### config.mk
export PLATFORM = ihp-sg13g2
export DESIGN_NAME = par_delay_line
export DESIGN_NICKNAME = d
export VERILOG_FILES = /design/src/rtl/par_delay_line.sv
export SDC_FILE = /design/constraint.sdc
export NUM_CORES = 1
export LEC_CHECK = 0
export BUFFER_PORTS_ARGS = -buffer_cell sg13g2_buf_2
export CORE_MARGIN = 20
export CORE_UTILIZATION = 25
export CTS_BUF_LIST = sg13g2_buf_2 sg13g2_buf_4 sg13g2_buf_8
export CTS_CLUSTER_SIZE = 7
export DETAILED_ROUTE_END_ITERATION = 8
export PLACE_DENSITY_LB_ADDON = 0.05
export SKIP_CTS_REPAIR_TIMING = 1
export SLEW_MARGIN = 10
export SYNTH_ARGS = -nofsm -noshare
export SYNTH_HDL_FRONTEND = slang
export SYNTH_SLANG_ARGS = --single-unit
### constraint.sdc
create_clock -name clk -period 0.9 [get_ports clk]
set_input_delay 0.09 -clock clk [delete_from_list [all_inputs] [get_ports clk]]
set_output_delay 0.09 -clock clk [all_outputs]
set_load 0.01 [all_outputs]
### src/rtl/par_delay_line.sv
// Tap-selectable, clock-enabled delay line with saturating fill tracking.
// Optional macro PAR_DELAY_LINE_OUT_REG_EN registers out/valid (one extra clock of latency).
module par_delay_line #(
  parameter int unsigned WIDTH = 8,
  parameter int unsigned DEPTH = 16,
  parameter int unsigned SEL_W = 4
) (
  input  logic             clk,
  input  logic             rst_n,
  input  logic             ce,
  input  logic             flush,
  input  logic [SEL_W-1:0] tap,
  input  logic [WIDTH-1:0] in,
  output logic [WIDTH-1:0] out,
  output logic             valid,
  output logic [SEL_W:0]   fill
);

  localparam logic [SEL_W-1:0] MAX_TAP  = SEL_W'(DEPTH - 1);
  localparam logic [SEL_W:0]   FILL_MAX = (SEL_W + 1)'(DEPTH);
  localparam logic [SEL_W:0]   FILL_ONE = (SEL_W + 1)'(1);

  logic [WIDTH-1:0] stage [DEPTH];
  logic [SEL_W:0]   fill_q;
  logic [SEL_W-1:0] eff_tap;
  logic [WIDTH-1:0] out_c;
  logic             valid_c;

  // Flush shares the reset path; a concurrent ce is deliberately dropped.
  always_ff @(posedge clk) begin
    if (!rst_n || flush) begin
      for (int unsigned i = 0; i < DEPTH; i++) begin
        stage[i] <= '0;
      end
      fill_q <= '0;
    end else if (ce) begin
      stage[0] <= in;
      for (int unsigned i = 1; i < DEPTH; i++) begin
        stage[i] <= stage[i-1];
      end
      if (fill_q != FILL_MAX) begin
        fill_q <= fill_q + FILL_ONE;
      end
    end
  end

  // Out-of-range taps clamp to the last stage so storage is never over-indexed.
  always_comb begin
    eff_tap = tap;
    if (tap > MAX_TAP) begin
      eff_tap = MAX_TAP;
    end
  end

  always_comb begin
    out_c = '0;
    for (int unsigned i = 0; i < DEPTH; i++) begin
      if (eff_tap == SEL_W'(i)) begin
        out_c = stage[i];
      end
    end
    valid_c = (fill_q > {1'b0, eff_tap});
  end

  assign fill = fill_q;

`ifdef PAR_DELAY_LINE_OUT_REG_EN
  logic [WIDTH-1:0] out_q;
  logic             valid_q;

  always_ff @(posedge clk) begin
    if (!rst_n || flush) begin
      out_q   <= '0;
      valid_q <= 1'b0;
    end else begin
      out_q   <= out_c;
      valid_q <= valid_c;
    end
  end

  assign out   = out_q;
  assign valid = valid_q;
`else
  assign out   = out_c;
  assign valid = valid_c;
`endif

endmodule

# After elaboration in Yosys (flattened, before gate mapping)

Memory sizes are Yosys's and may differ from the RTL's.
Cells that the tools add are included.

$lt $le $gt $ge: 1
Reductions and logical operators: 4
Multiplexer cells: 37
Equality and inequality tests: 16
$add $sub $neg: 1
Bitwise operators: 16

Operator list:

| kind                                                 | count |
|---|---|
| two-way mux 8 bit                                    | 32 |
| equality test 4 bit (second input constant)          | 8 |
| equality test 4 x 3 -> 1 bit (second input constant) | 4 |
| OR 1 bit                                             | 16 |
| equality test 4 x 2 -> 1 bit (second input constant) | 2 |
| adder 5 x 1 -> 5 bit (second input constant)         | 1 |
| greater-than comparator 5 x 4 -> 1 bit               | 1 |
| two-way mux 1 bit                                    | 5 |
| != test 5 bit (second input constant)                | 1 |
| equality test 4 x 1 -> 1 bit (second input constant) | 1 |
| zero test 4 bit                                      | 1 |
| AND reduction 2 bit                                  | 1 |
| zero test 1 bit                                      | 1 |
| logical OR 1 bit                                     | 1 |

Register bits: 5
Word-level logic and storage cells: 77
Output and inout port bits: 14
RAM bits: 128
Memories kept: 1

Memory list:

| name  | words | width | rd ports | clocked after memory_dff | write ports | line | RTL |
|---|---|---|---|---|---|---|---|
| stage | 16    | 8     | 16       | 0                        | 16          | 23   | `logic [WIDTH-1:0] stage [DEPTH];` |

# Longest topological paths before layout

Gate-level depths: netlist of the first run.

Depth after elaboration: 17
Depth in mapped cells: 7
Gate-level depth less buffers: 5

# Worst setup path before layout of the first run

No wires, ideal clock.

Kind: input to output
Start: input tap[0]
End: output out[3]
Required time: 0.810 ns
Cell stages on the path: 6
Arrival time: 0.785 ns
Buffers on the path: 2
Slack: 0.025 ns
Cells stage by stage: buf_16 -> buf_16 -> mux4_1 -> a221oi_1 -> a21oi_1 -> or3_1

Word-level cells in the longest chain between the ends: 17
Elaborated cells on any way between the ends: 32

Ends and longest elaborated chain:

| element                         | line | RTL |
|---|---|---|
| from (decl)                     | 12   | `input logic [SEL_W-1:0] tap,` |
| zero test 4 bit                 | 58   | `if (eff_tap == SEL_W'(i)) begin` |
| two-way mux 8 bit (15 in a row) | 58   |  |
| two-way mux 8 bit *             | 58   |  |
| to (decl)                       | 14   | `output logic [WIDTH-1:0] out,` |

Every way passes the cells marked *; elsewhere a longest branch is shown, timed or not.

==> results of run 1 <==
## synth_stat cells, types with 2 or more instances
cell,number,area (µm²)
sg13g2_and2_1,9,81.6
sg13g2_inv_2,3,21.8
sg13g2_inv_1,7,38.1
sg13g2_buf_1,36,261
sg13g2_nand2_1,138,1000
sg13g2_nor2b_2,6,76.2
sg13g2_nand2b_1,132,1200
sg13g2_a221oi_1,12,174
sg13g2_nand3_1,12,109
sg13g2_xnor2_1,2,29.0
sg13g2_buf_2,13,118
sg13g2_a21oi_1,140,1270
sg13g2_nor2_1,19,138
sg13g2_nor2b_1,5,45.4
sg13g2_o21ai_1,16,145
sg13g2_dfrbpq_1,133,6520
sg13g2_mux2_1,15,272
sg13g2_buf_8,6,142
sg13g2_mux2_2,3,59.9
sg13g2_nor2_2,2,21.8
sg13g2_and3_1,2,25.4
sg13g2_mux4_1,5,191
sg13g2_a21o_1,5,63.5
sg13g2_buf_4,4,58.1
sg13g2_buf_16,2,90.7
sg13g2_nand4_1,2,21.8
sg13g2_xor2_1,2,29.0
sg13g2_a22oi_1,32,347
## per-stage QoR
step	worst slack, ns	power, W
after global placement	-0.325	0.00902
final	-0.370	0.0150
after detailed placement	-0.338	0.00902
after global routing	-0.500	0.0156
after CTS	-0.475	0.0152
after floorplan	0.0250	0.00861
## flip-flops by register name, summed over array words and instances, names as in the netlist
register  count
fill          5
stage       128
## report_power, final
part	internal, W	switching, W	total, W
registers	0.00803	0.00000915	0.00804
clock network	0.00399	0.00207	0.00607
logic	0.000471	0.000469	0.000940
total	0.0125	0.00255	0.0150
## worst paths after layout
path | end | slack, ns | cells after the start
worst max-delay path | out[5] | -0.37 | 7
worst min-delay path | stage[0][24]$_SDFFCE_PN0P_ | 0.11 | 4
worst max register to register | fill[4]$_SDFFE_PP0P_ | 0.07 | 5
worst min register to register | stage[1][53]$_SDFFCE_PP0P_ | 0.30 | 2
## critical path: stages, from the launching register on
cell and delay, ns:
sg13g2_dfrbpq_1 0.18, sg13g2_mux4_1 0.21, sg13g2_nand2_2 0.04, sg13g2_o21ai_1 0.06
sg13g2_nand2_1 0.05, sg13g2_nand4_1 0.15, sg13g2_buf_2 0.13, sg13g2_buf_8 0.08
## per-layer routing
layer   share of wire [%]  routed length, µm  global-route usage (%)
Metal2                 51              15400                    13.1
Metal3                 48              14500                    10.4
Metal4               0.41                123                       0
Metal5                  0                  0                       0
## cells by family (layout without fill, tap and decap cells)
logic type      Yosys count  in the layout  synth area share [%]
other cells               1            133                0.0576
buf+inv                  71            321                  5.79
flops                   133            133                  51.7
mux                      23             23                  4.15
simple gates            331            331                  21.9
xor+xnor                  4              4                 0.461
compound gates          205            205                  15.9
## cell type report
| type | instances | share of cell area [%] |
|---|---|---|
| flip-flops and latches | 133 | 38.9 |
| multi-input cells | 563 | 32.0 |
| repair buffers | 257 | 15.9 |
| clock buffers | 49 | 6.88 |
| tie cells | 133 | 5.75 |
| inverters | 10 | 0.367 |
| clock inverters | 5 | 0.162 |
==> reports/summary.log, run 1 <==
qor: placement.place_inst 1085
qor: critical_path.timing.critical_path.required 0.81 ns
qor: logic_synthesis.yosys_warnings 1
qor: layout.design_area 16800 µm²
qor: routing.detail_route.first_pass.iterations 4
qor: layout.finish.utilization 34.2%
qor: critical_path.cp-start-kind flop
qor: placement.postPlaceCellArea 15400 µm²
qor: cts.clock_path_buffers 3
qor: floorplanning.dieHeight 264 µm
qor: sta.worst_hold_slack 0.113 ns
qor: layout.layout_common_cells 148 x sg13g2_buf_1, 138 x sg13g2_a21oi_1, 136 x sg13g2_nand2_1
qor: global_route.track_usage 5.81%
qor: global_route.antenna_found_initial 0
qor: outcome.result_of_the_run complete, but fails checks
qor: critical_path.crit_fanout 2
qor: layout.fraction_of_final_layout_cells_with_drive_strength_greater_than_1 15.8%
qor: logic_synthesis.synth.cell_area 12600 µm²
qor: floorplanning.taps 0
qor: sta.drv_fanout 1
qor: logic_synthesis.synth-seq-area-share 51.7%
qor: routing.wirelength 30000 µm
qor: layout.num-nets-final 1163
qor: placement.hpwl 23600 µm
qor: sta.worst_clock_skew 0.0101 ns
qor: critical_path.crit_path_start stage[1][5]$_SDFFCE_PN0P_
qor: global_route.grt_pass1_wl 45900 µm
qor: sta.timing_worst_slew_pin_value 0.213 ns
qor: outcome.failing_checks fanout limit, setup timing
qor: logic_synthesis.synth_top_flop_cell sg13g2_dfrbpq_1
qor: placement.place_congestion 0.483
qor: power.irDropWorstVdd 17.4 mV
qor: cts.cts_root_buf sg13g2_buf_8
qor: layout.n_antenna_cell 0
qor: sta.report.final.setup_viol 9
qor: floorplanning.fp-row-count 58
qor: min_path.worst_hold_path_type input pin to flop
qor: logic_synthesis.post_synth.cell_area_avg 16.4 µm²
qor: logic_synthesis.synth.ff_latch_count 133
qor: sta.final-hold-violation-count 0
qor: power.power.static_leakage 2090 nW
qor: global_route.overflow 0
qor: sta.final_min_period_over_clock_period 141%
qor: sta.setup_tns -2.60 ns
qor: sta.timing.slew.headroom 91.5%
qor: critical_path.critical_path_arrival 1.18 ns
qor: cts.tritoncts_clock_tree done
qor: sta.period_needed 1.27 ns
qor: routing.drt.antenna.violating_nets 0
qor: routing.vias 6106
qor: routing.initialDrtViolationCount 232
qor: placement.io_buffers 29
qor: layout.fillCellCount 3292
qor: flow_run.maxcap_viol_count 0
qor: sta.final_slew_viol_count 0
qor: global_route.grt_max_degree 17
qor: min_path.hp-start rst_n
qor: cts.cts_h_tree_depth 5
qor: cts.clock_sink_count 133
qor: sta.timing.final.ws_setup -0.370 ns
qor: critical_path.critical_path.endpoint_type primary output
qor: sta.maxClockFrequency 0.787 GHz
qor: floorplanning.die_w 264 µm
qor: power.power_per_cell_area 896 nW/µm²
qor: layout.mostFrequentLayoutCell sg13g2_buf_1
qor: layout.area_growth 33.3%
qor: layout.fin_cells 1150
qor: cts.numCtsBuffers 49
qor: layout.final-seq-area 6540 µm²
qor: sta.grt_setup_unrepaired yes
qor: global_route.first_global_vias 6608
qor: routing.drcViolationCount 0
qor: logic_synthesis.postSynthCellCount 768
qor: logic_synthesis.synth_cell_types 33
qor: floorplanning.io-pin-count 30
qor: floorplanning.start_util 25.6%
qor: cts.cts.clk_slew.worst_paths 0.02 ns
qor: critical_path.critPathKind flop to primary output
qor: critical_path.launch_instance_of_the_worst_register_to_register_path fill[0]$_SDFFE_PP0P_
qor: cts.clk-insertion-delay-late 0.31 ns
qor: floorplanning.die_area 70000 µm²
qor: routing.routedWlPerCell 26.0 µm
qor: floorplanning.core 49100 µm²
qor: routing.post_drt_via_cell_ratio 5.31
qor: layout.multi_input_comb_area 5380 µm²
Power figures use the tool's default switching activity.
==> run 2: changes to the inputs <==
--- a/config.mk
+++ b/config.mk
@@ -11,9 +11,8 @@
 export CTS_BUF_LIST = sg13g2_buf_2 sg13g2_buf_4 sg13g2_buf_8
 export CTS_CLUSTER_SIZE = 7
 export DETAILED_ROUTE_END_ITERATION = 8
-export PLACE_DENSITY_LB_ADDON = 0.05
+export PLACE_DENSITY_LB_ADDON = 0.25
 export SKIP_CTS_REPAIR_TIMING = 1
-export SLEW_MARGIN = 10
 export SYNTH_ARGS = -nofsm -noshare
 export SYNTH_HDL_FRONTEND = slang
 export SYNTH_SLANG_ARGS = --single-unit
==> run 2 against run 1 <==
  * The flow still finishes with violations (fanout limit, setup timing)
  * Register-to-register slack better by 0.05 ns
  * Sequential share of layout area down 0.38 points
  * First-iteration DRC count down 12%
==> reports/summary.log, run 2 (synthesis results as in run 1) <==
qor: layout.finish.utilization 34.5% [+0.34 points]
qor: layout.largest_register_ff_count 128 [unchanged]
qor: layout.fillCellCount 3322 [+0.91%]
qor: layout.fraction_of_final_layout_cells_with_drive_strength_greater_than_1 16.1% [+0.25 points]
qor: global_route.first_global_vias 6542 [-1.0%]
qor: global_route.track_usage 5.28% [-0.53 points]
qor: cts.clock_sink_count 133 [unchanged]
qor: critical_path.cp-start-kind flop
qor: placement.hpwl 20900 µm [-12%]
qor: placement.io_buffers 29 [unchanged]
qor: routing.post_drt_via_cell_ratio 5.30 [-0.17%]
qor: layout.n_antenna_cell 0 [unchanged]
qor: floorplanning.start_util 25.6% [unchanged]
qor: global_route.grt_busiest_layer Metal2
qor: sta.drv_fanout 1 [unchanged]
qor: sta.grt_setup_unrepaired yes
qor: floorplanning.die_area 70000 µm² [unchanged]
qor: layout.layout_common_cells 153 x sg13g2_buf_1, 139 x sg13g2_a21oi_1, 137 x sg13g2_nand2_1
qor: floorplanning.taps 0 [unchanged]
qor: floorplanning.dieHeight 264 µm [unchanged]
qor: global_route.grt_max_degree 17 [unchanged]
qor: flow_run.maxcap_viol_count 0 [unchanged]
qor: critical_path.worst-r2r-cell-count 5 [unchanged]
qor: sta.timing.slew.headroom 92.3% [+0.82 points]
qor: outcome.result_of_the_run complete, but fails checks
qor: routing.routedWlPerCell 23.3 µm [-11%]
qor: min_path.worst_hold_path_type input pin to flop
qor: layout.registers.top_by_ff_count stage
qor: sta.final_min_period_over_clock_period 138% [-2.8 points]
qor: power.irDropWorstVdd 44.0 mV [+150%]
qor: min_path.timing.hold.worst_path_depth 3 [-1]
qor: outcome.failing_checks fanout limit, setup timing
qor: floorplanning.die_w 264 µm [unchanged]
qor: routing.wirelength 26900 µm [-10%]
qor: critical_path.critical_path.max_stage_delay 0.19 ns [-0.02 ns]
qor: critical_path.critical-path-top-delay-family simple AND/OR/NAND/NOR gates
qor: routing.drcViolationCount 0 [unchanged]
qor: routing.vias 6133 [+0.44%]
qor: routing.initialDrtViolationCount 204 [-12%]
qor: critical_path.timing.critical_path.buf_inv 1 [-1]
qor: critical_path.critical_path_arrival 1.15 ns [-0.03 ns]
qor: sta.report.final.setup_viol 9 [unchanged]
qor: floorplanning.fp-row-count 58 [unchanged]
qor: floorplanning.core 49100 µm² [unchanged]
qor: critical_path.critical_path.most_common_cell sg13g2_nand2_1
qor: critical_path.timing.critical_path.cells mux4_1 -> nand2_1 -> o21ai_1 -> nand2_1 -> nand4_1 -> buf_2
qor: cts.cts.clk_slew.worst_paths 0.03 ns [about the same]
qor: critical_path.launch_instance_of_the_worst_register_to_register_path fill[0]$_SDFFE_PP0P_
qor: critical_path.r2r_setup_slack 0.12 ns [+0.05 ns]
qor: global_route.groute.layer.metal2.usage 11.6% [-1.5 points]
qor: global_route.overflow 0 [unchanged]
qor: cts.cts_h_tree_depth 5 [unchanged]
qor: sta.worst_hold_slack 0.00774 ns [-0.105 ns]
qor: cts.tritoncts_clock_tree done
qor: routing.drt.antenna.violating_nets 0 [unchanged]
qor: routing.wl_metal3 13000 µm [-9.8%]
qor: critical_path.crit_fanout 2 [unchanged]
qor: sta.period_needed 1.24 ns [-0.0254 ns]
qor: placement.place_congestion 0.481 [-0.27%]
qor: global_route.antenna_found_initial 0 [unchanged]
qor: min_path.timing.hold.worst_endpoint stage[0][7]$_SDFFCE_PN0P_
qor: global_route.use_metal4 0.0311% [+0.031 points]
qor: global_route.grt_util_metal3 9.62% [-0.73 points]
qor: cts.clk-insertion-delay-late 0.30 ns [about the same]
qor: min_path.hp-start in[7]
qor: placement.place_ws -0.329 ns [+0.00855 ns]
qor: critical_path.critPathKind flop to primary output
qor: floorplanning.io-pin-count 30 [unchanged]
qor: routing.wirelength_metal2 13400 µm [-13%]
qor: power.power.static_leakage 2080 nW [-0.71%]
qor: layout.mostFrequentLayoutCell sg13g2_buf_1
qor: sta.timing_worst_slew_pin_value 0.193 ns [-0.0205 ns]
qor: global_route.grt_pass1_wl 42500 µm [-7.3%]
qor: cts.clock_path_buffers 3 [unchanged]
qor: routing.metal4_wirelength 485 µm [+290%]
qor: sta.timing.final.ws_setup -0.345 ns [+0.0254 ns]
qor: sta.final_slew_viol_count 0 [unchanged]
qor: critical_path.critical-path-slowest-cell sg13g2_dfrbpq_2
qor: layout.area_growth 34.6%
qor: layout.num-nets-final 1170 [+0.60%]
qor: cts.cts_root_buf sg13g2_buf_8
qor: sta.worst_clock_skew 0.00504 ns [-0.00502 ns]
qor: power.power_per_cell_area 887 nW/µm² [-1.0%]
qor: critical_path.critical_path.endpoint_type primary output
qor: critical_path.reg2reg_to fill[3]$_SDFFE_PP0P_
qor: sta.maxClockFrequency 0.803 GHz [+2.0%]
qor: sta.final-hold-violation-count 0 [unchanged]
qor: cts.numCtsBuffers 49 [unchanged]
qor: routing.detail_route.first_pass.iterations 4 [unchanged]
qor: critical_path.timing.critical_path.required 0.81 ns [about the same]
-- run 2: cell count changes in the layout (fill, tap and decap cells not counted), sizes merged --
cell | before | now
dlygate4sd3 | 8 | 7
buf | 298 | 306
-- run 2: metal layers --
metal | part of all wire, % | vias to the layer above
Metal2 | 50 | 2704
Metal5 | 0 | -
Metal4 | 1.8 | 0
Metal1 | - | 3373
Metal3 | 48 | 56
-- run 2: where the power goes --
| part | internal (W) | switching (W) | total [W] |
|---|---|---|---|
| combinational | 0.000499 | 0.000463 | 0.000962 |
| sequential | 0.00803 | 0.00000804 | 0.00804 |
| clock | 0.00399 | 0.00204 | 0.00604 |
| total | 0.0125 | 0.00251 | 0.0150 |
-- run 2: layout make-up --
type	instances	area, µm²	share of cell area (%)
flip-flops and latches	133	6540	38.5
tie cells	133	965	5.69
clock inverters	5	27.2	0.160
multi-input cells	563	5380	31.7
repair buffers	264	2830	16.7
inverters	10	61.7	0.364
clock buffers	49	1160	6.82
-- run 2: worst max path at each step --
| stage | start | end | slack (ns) | cells past startpoint |
|---|---|---|---|---|
| finish | stage[0][5]$_SDFFCE_PN0P_ | out[5] | -0.34 | 6 |
| global route | stage[0][5]$_SDFFCE_PN0P_ | out[5] | -0.46 | 6 |
| CTS | stage[0][5]$_SDFFCE_PN0P_ | out[5] | -0.43 | 6 |
| detailed placement | tap[0] | out[6] | -0.33 | 9 |
| global placement | tap[2] | out[2] | -0.33 | 8 |
| floorplan | tap[0] | out[3] | 0.03 | 6 |
-- run 2: per-stage QoR --
step	instance area, µm²	total power (W)	setup TNS (ns)	instances
final	17000	0.0150	-2.43	1157
after global routing	17000	0.0155	-3.38	1157
after floorplan	13600	0.00861	0	900
after global placement	15500	0.00904	-2.52	1088
after detailed placement	15500	0.00904	-2.57	1089
after CTS	16700	0.0151	-2.99	1143
-- run 2: tightest hold or removal path, stage by stage --
cell	delay, ns
sg13g2_buf_2	0.06
sg13g2_nand2_1	0.06
sg13g2_a21oi_1	0.07
==> run 3: changes to the inputs <==
--- a/config.mk
+++ b/config.mk
@@ -12,6 +12,7 @@
 export CTS_CLUSTER_SIZE = 7
 export DETAILED_ROUTE_END_ITERATION = 8
 export PLACE_DENSITY_LB_ADDON = 0.25
+export SETUP_SLACK_MARGIN = 0.1
 export SKIP_CTS_REPAIR_TIMING = 1
 export SYNTH_ARGS = -nofsm -noshare
 export SYNTH_HDL_FRONTEND = slang
==> run 3 against run 2 <==
  * The flow still finishes with violations (fanout limit, setup timing)
  * Final cell count is 1.7% lower
  * Sequential power about the same
  * Routed wire length decreased by 1.3%
  * Setup slack worse by 0.00072 ns
  * Sequential cell count unchanged
  * Maximum frequency hardly changed
  * Critical path depth decreased by 1
  * Combinational power shrank 5.8%
  * Clock power fell by 0.8%
  * Sequential share of layout area rose by 0.80 points
  * Hold slack better by 0.043 ns
  * Die area did not move
  * Highest routed layer unchanged
==> reports/summary.log, run 3 (synthesis results as in run 1) <==
qor: outcome.result_of_the_run complete, but fails checks
qor: outcome.failing_checks fanout limit, setup timing
qor: floorplanning.fp-row-count 58 [unchanged]
qor: sta.period_needed 1.25 ns [+0.000723 ns]
qor: cts.numCtsBuffers 49 [unchanged]
qor: critical_path.critical_path.max_stage_delay 0.23 ns [+0.04 ns]
qor: global_route.first_global_vias 6352 [-2.9%]
qor: floorplanning.dieHeight 264 µm [unchanged]
qor: layout.num-nets-final 1150 [-1.7%]
qor: global_route.overflow 0 [unchanged]
qor: global_route.grt_pass1_wl 41200 µm [-3.2%]
qor: placement.place_congestion 0.481 [about the same]
qor: critical_path.critPathKind flop to primary output
qor: layout.registers.top_by_ff_count stage
qor: power.p_int 0.0125 W [-0.37%]
qor: critical_path.crit_fanout 2 [unchanged]
qor: routing.drt.antenna.violating_nets 0 [unchanged]
qor: cts.clock_sink_count 133 [unchanged]
qor: layout.mostFrequentLayoutCell sg13g2_buf_1
qor: routing.vias 6020 [-1.8%]
qor: global_route.antenna_found_initial 0 [unchanged]
qor: critical_path.timing.critical_path.required 0.81 ns [about the same]
qor: critical_path.critical-path-top-delay-family multiplexers
qor: placement.io_buffers 29 [unchanged]
qor: routing.drcViolationCount 0 [unchanged]
qor: sta.setup_tns -2.37 ns [+0.0539 ns]
qor: sta.final_min_period_over_clock_period 138% [about the same]
qor: layout.fraction_of_final_layout_cells_with_drive_strength_greater_than_1 15.6% [-0.51 points]
qor: power.p_comb_share 6.1% [-0.3 points]
qor: critical_path.timing.critical_path.buf_inv 1 [unchanged]
qor: global_route.grt_max_degree 17 [unchanged]
qor: cts.cts_h_tree_depth 5 [unchanged]
qor: power.fin_total_pwr 0.0149 W [-0.69%]
qor: cts.cts.clk_slew.worst_paths 0.03 ns [about the same]
qor: placement.hpwl 20700 µm [-0.99%]
qor: floorplanning.start_util 25.6% [unchanged]
qor: power.irDropWorstVdd 31.5 mV [-29%]
qor: flow_run.maxcap_viol_count 0 [unchanged]
qor: power.p_sw 0.00245 W [-2.2%]
qor: routing.wl_metal3 13100 µm [+0.82%]
qor: floorplanning.io-pin-count 30 [unchanged]
qor: sta.timing_worst_slew_pin_value 0.208 ns [+0.0149 ns]
qor: sta.timing.final.ws_setup -0.346 ns [-0.000723 ns]
qor: routing.metal4_wirelength 238 µm [-51%]
qor: routing.detail_route.first_pass.iterations 4 [unchanged]
qor: floorplanning.die_w 264 µm [unchanged]
qor: layout.area_growth 32.0%
qor: power.power_per_cell_area 898 nW/µm² [+1.3%]
qor: sta.final-hold-violation-count 0 [unchanged]
qor: routing.post_drt_via_cell_ratio 5.29 [-0.12%]
qor: routing.topRoutingLayerUsed Metal4
qor: sta.drv_fanout 1 [unchanged]
qor: floorplanning.taps 0 [unchanged]
qor: power.power.share.sequential 53.9% [+0.4 points]
qor: cts.clock_path_buffers 3 [unchanged]
qor: critical_path.critical_path.endpoint_type primary output
qor: global_route.track_usage 5.19% [-0.092 points]
qor: cts.tritoncts_clock_tree done
qor: critical_path.timing.critical_path.cells mux4_1 -> and2_1 -> a221oi_1 -> o21ai_1 -> buf_2
qor: floorplanning.die_area 70000 µm² [unchanged]
qor: min_path.worst_hold_path_type input pin to flop
qor: layout.n_antenna_cell 0 [unchanged]
qor: power.sw_frac_of_total 16.4% [-0.26 points]
qor: routing.wirelength 26600 µm [-1.3%]
qor: power.clkPwrFrac 40.1% [about the same]
qor: sta.worst_clock_skew 0.00708 ns [+0.00204 ns]
qor: layout.largest_register_ff_count 128 [unchanged]
qor: sta.maxClockFrequency 0.803 GHz [about the same]
qor: cts.cts_root_buf sg13g2_buf_8
qor: critical_path.critical_path_arrival 1.16 ns [about the same]
qor: critical_path.critical-path-slowest-cell sg13g2_mux4_1
qor: floorplanning.core 49100 µm² [unchanged]
qor: sta.final_slew_viol_count 0 [unchanged]
qor: sta.grt_setup_unrepaired yes
qor: routing.initialDrtViolationCount 213 [+4.4%]
qor: power.power.static_leakage 2100 nW [+1.2%]
qor: routing.routedWlPerCell 23.4 µm [+0.47%]
qor: routing.wirelength_metal2 13200 µm [-1.5%]
qor: placement.place_ws -0.285 ns [+0.0440 ns]
qor: layout.layout_common_cells 143 x sg13g2_buf_1, 139 x sg13g2_a21oi_1, 137 x sg13g2_nand2_1
qor: critical_path.cp-start-kind flop
qor: cts.clk-insertion-delay-late 0.31 ns [about the same]
qor: sta.timing.slew.headroom 91.7% [-0.60 points]
qor: sta.report.final.setup_viol 9 [unchanged]
-- run 3: cell types whose count changed in the layout (fill, tap and decap cells not counted), moves of 3 or more --
cell,change
sg13g2_dfrbpq_2,+3
sg13g2_dfrbpq_1,-3
sg13g2_buf_8,-15
sg13g2_buf_1,-10
sg13g2_buf_2,+3
-- run 3: layout make-up --
class	instances	area, µm²
Fill cell	3273	32500
Sequential cell	133	6540
Multi-Input combinational cell	563	5380
Timing Repair Buffer	244	2490
Clock buffer	49	1160
Tie cell	133	965
Inverter	10	65.3
Clock inverter	5	27.2
-- run 3: metal layers --
metal / GRT usage [%] / up-vias
Metal5: 0 / -
Metal4: 0 / 0
Metal1: - / 3334
Metal2: 11.4 / 2620
Metal3: 9.50 / 66
-- run 3: worst reg2reg max path: stages, from the launching register on --
cell	delay, ns
sg13g2_dfrbpq_2	0.20
sg13g2_buf_8	0.08
sg13g2_nand4_1	0.12
sg13g2_nor2_1	0.10
sg13g2_xnor2_1	0.10
sg13g2_nor2_1	0.04
-- run 3: path summary, 6_finish.rpt --
kind / start / to / slack [ns] / depth (start not counted)
setup / recovery: stage[0][56]$_SDFFCE_PN0P_ / out[0] / -0.35 / 5
hold / removal: rst_n / stage[1][45]$_SDFFCE_PP0P_ / 0.05 / 4
setup reg to reg: fill[0]$_SDFFE_PP0P_ / fill[4]$_SDFFE_PP0P_ / 0.13 / 5
hold reg to reg: stage[1][58]$_SDFFCE_PP0P_ / stage[1][58]$_SDFFCE_PP0P_ / 0.30 / 2
-- run 3: power groups by stage --
stage	Clock (W)	Combinational, W	Sequential (W)
6_report	0.00599	0.000906	0.00804
3_3_place_gp	0	0.000865	0.00810
5_1_grt	0.00639	0.000997	0.00804
4_1_cts	0.00608	0.000867	0.00804
3_5_place_dp	0	0.000865	0.00810
2_1_floorplan	0	0.000512	0.00810
-- run 3: metrics by stage --
stage	instances	area [µm²]	utilization, %	hold slack [ns]
2_1_floorplan	900	13600	-	0.196
3_3_place_gp	1073	15100	30.8	0.271
3_5_place_dp	1073	15100	30.8	0.269
4_1_cts	1127	16300	33.2	-0.0675
5_1_grt	1137	16600	33.8	0.0576
6_report	1137	16600	33.8	0.0510
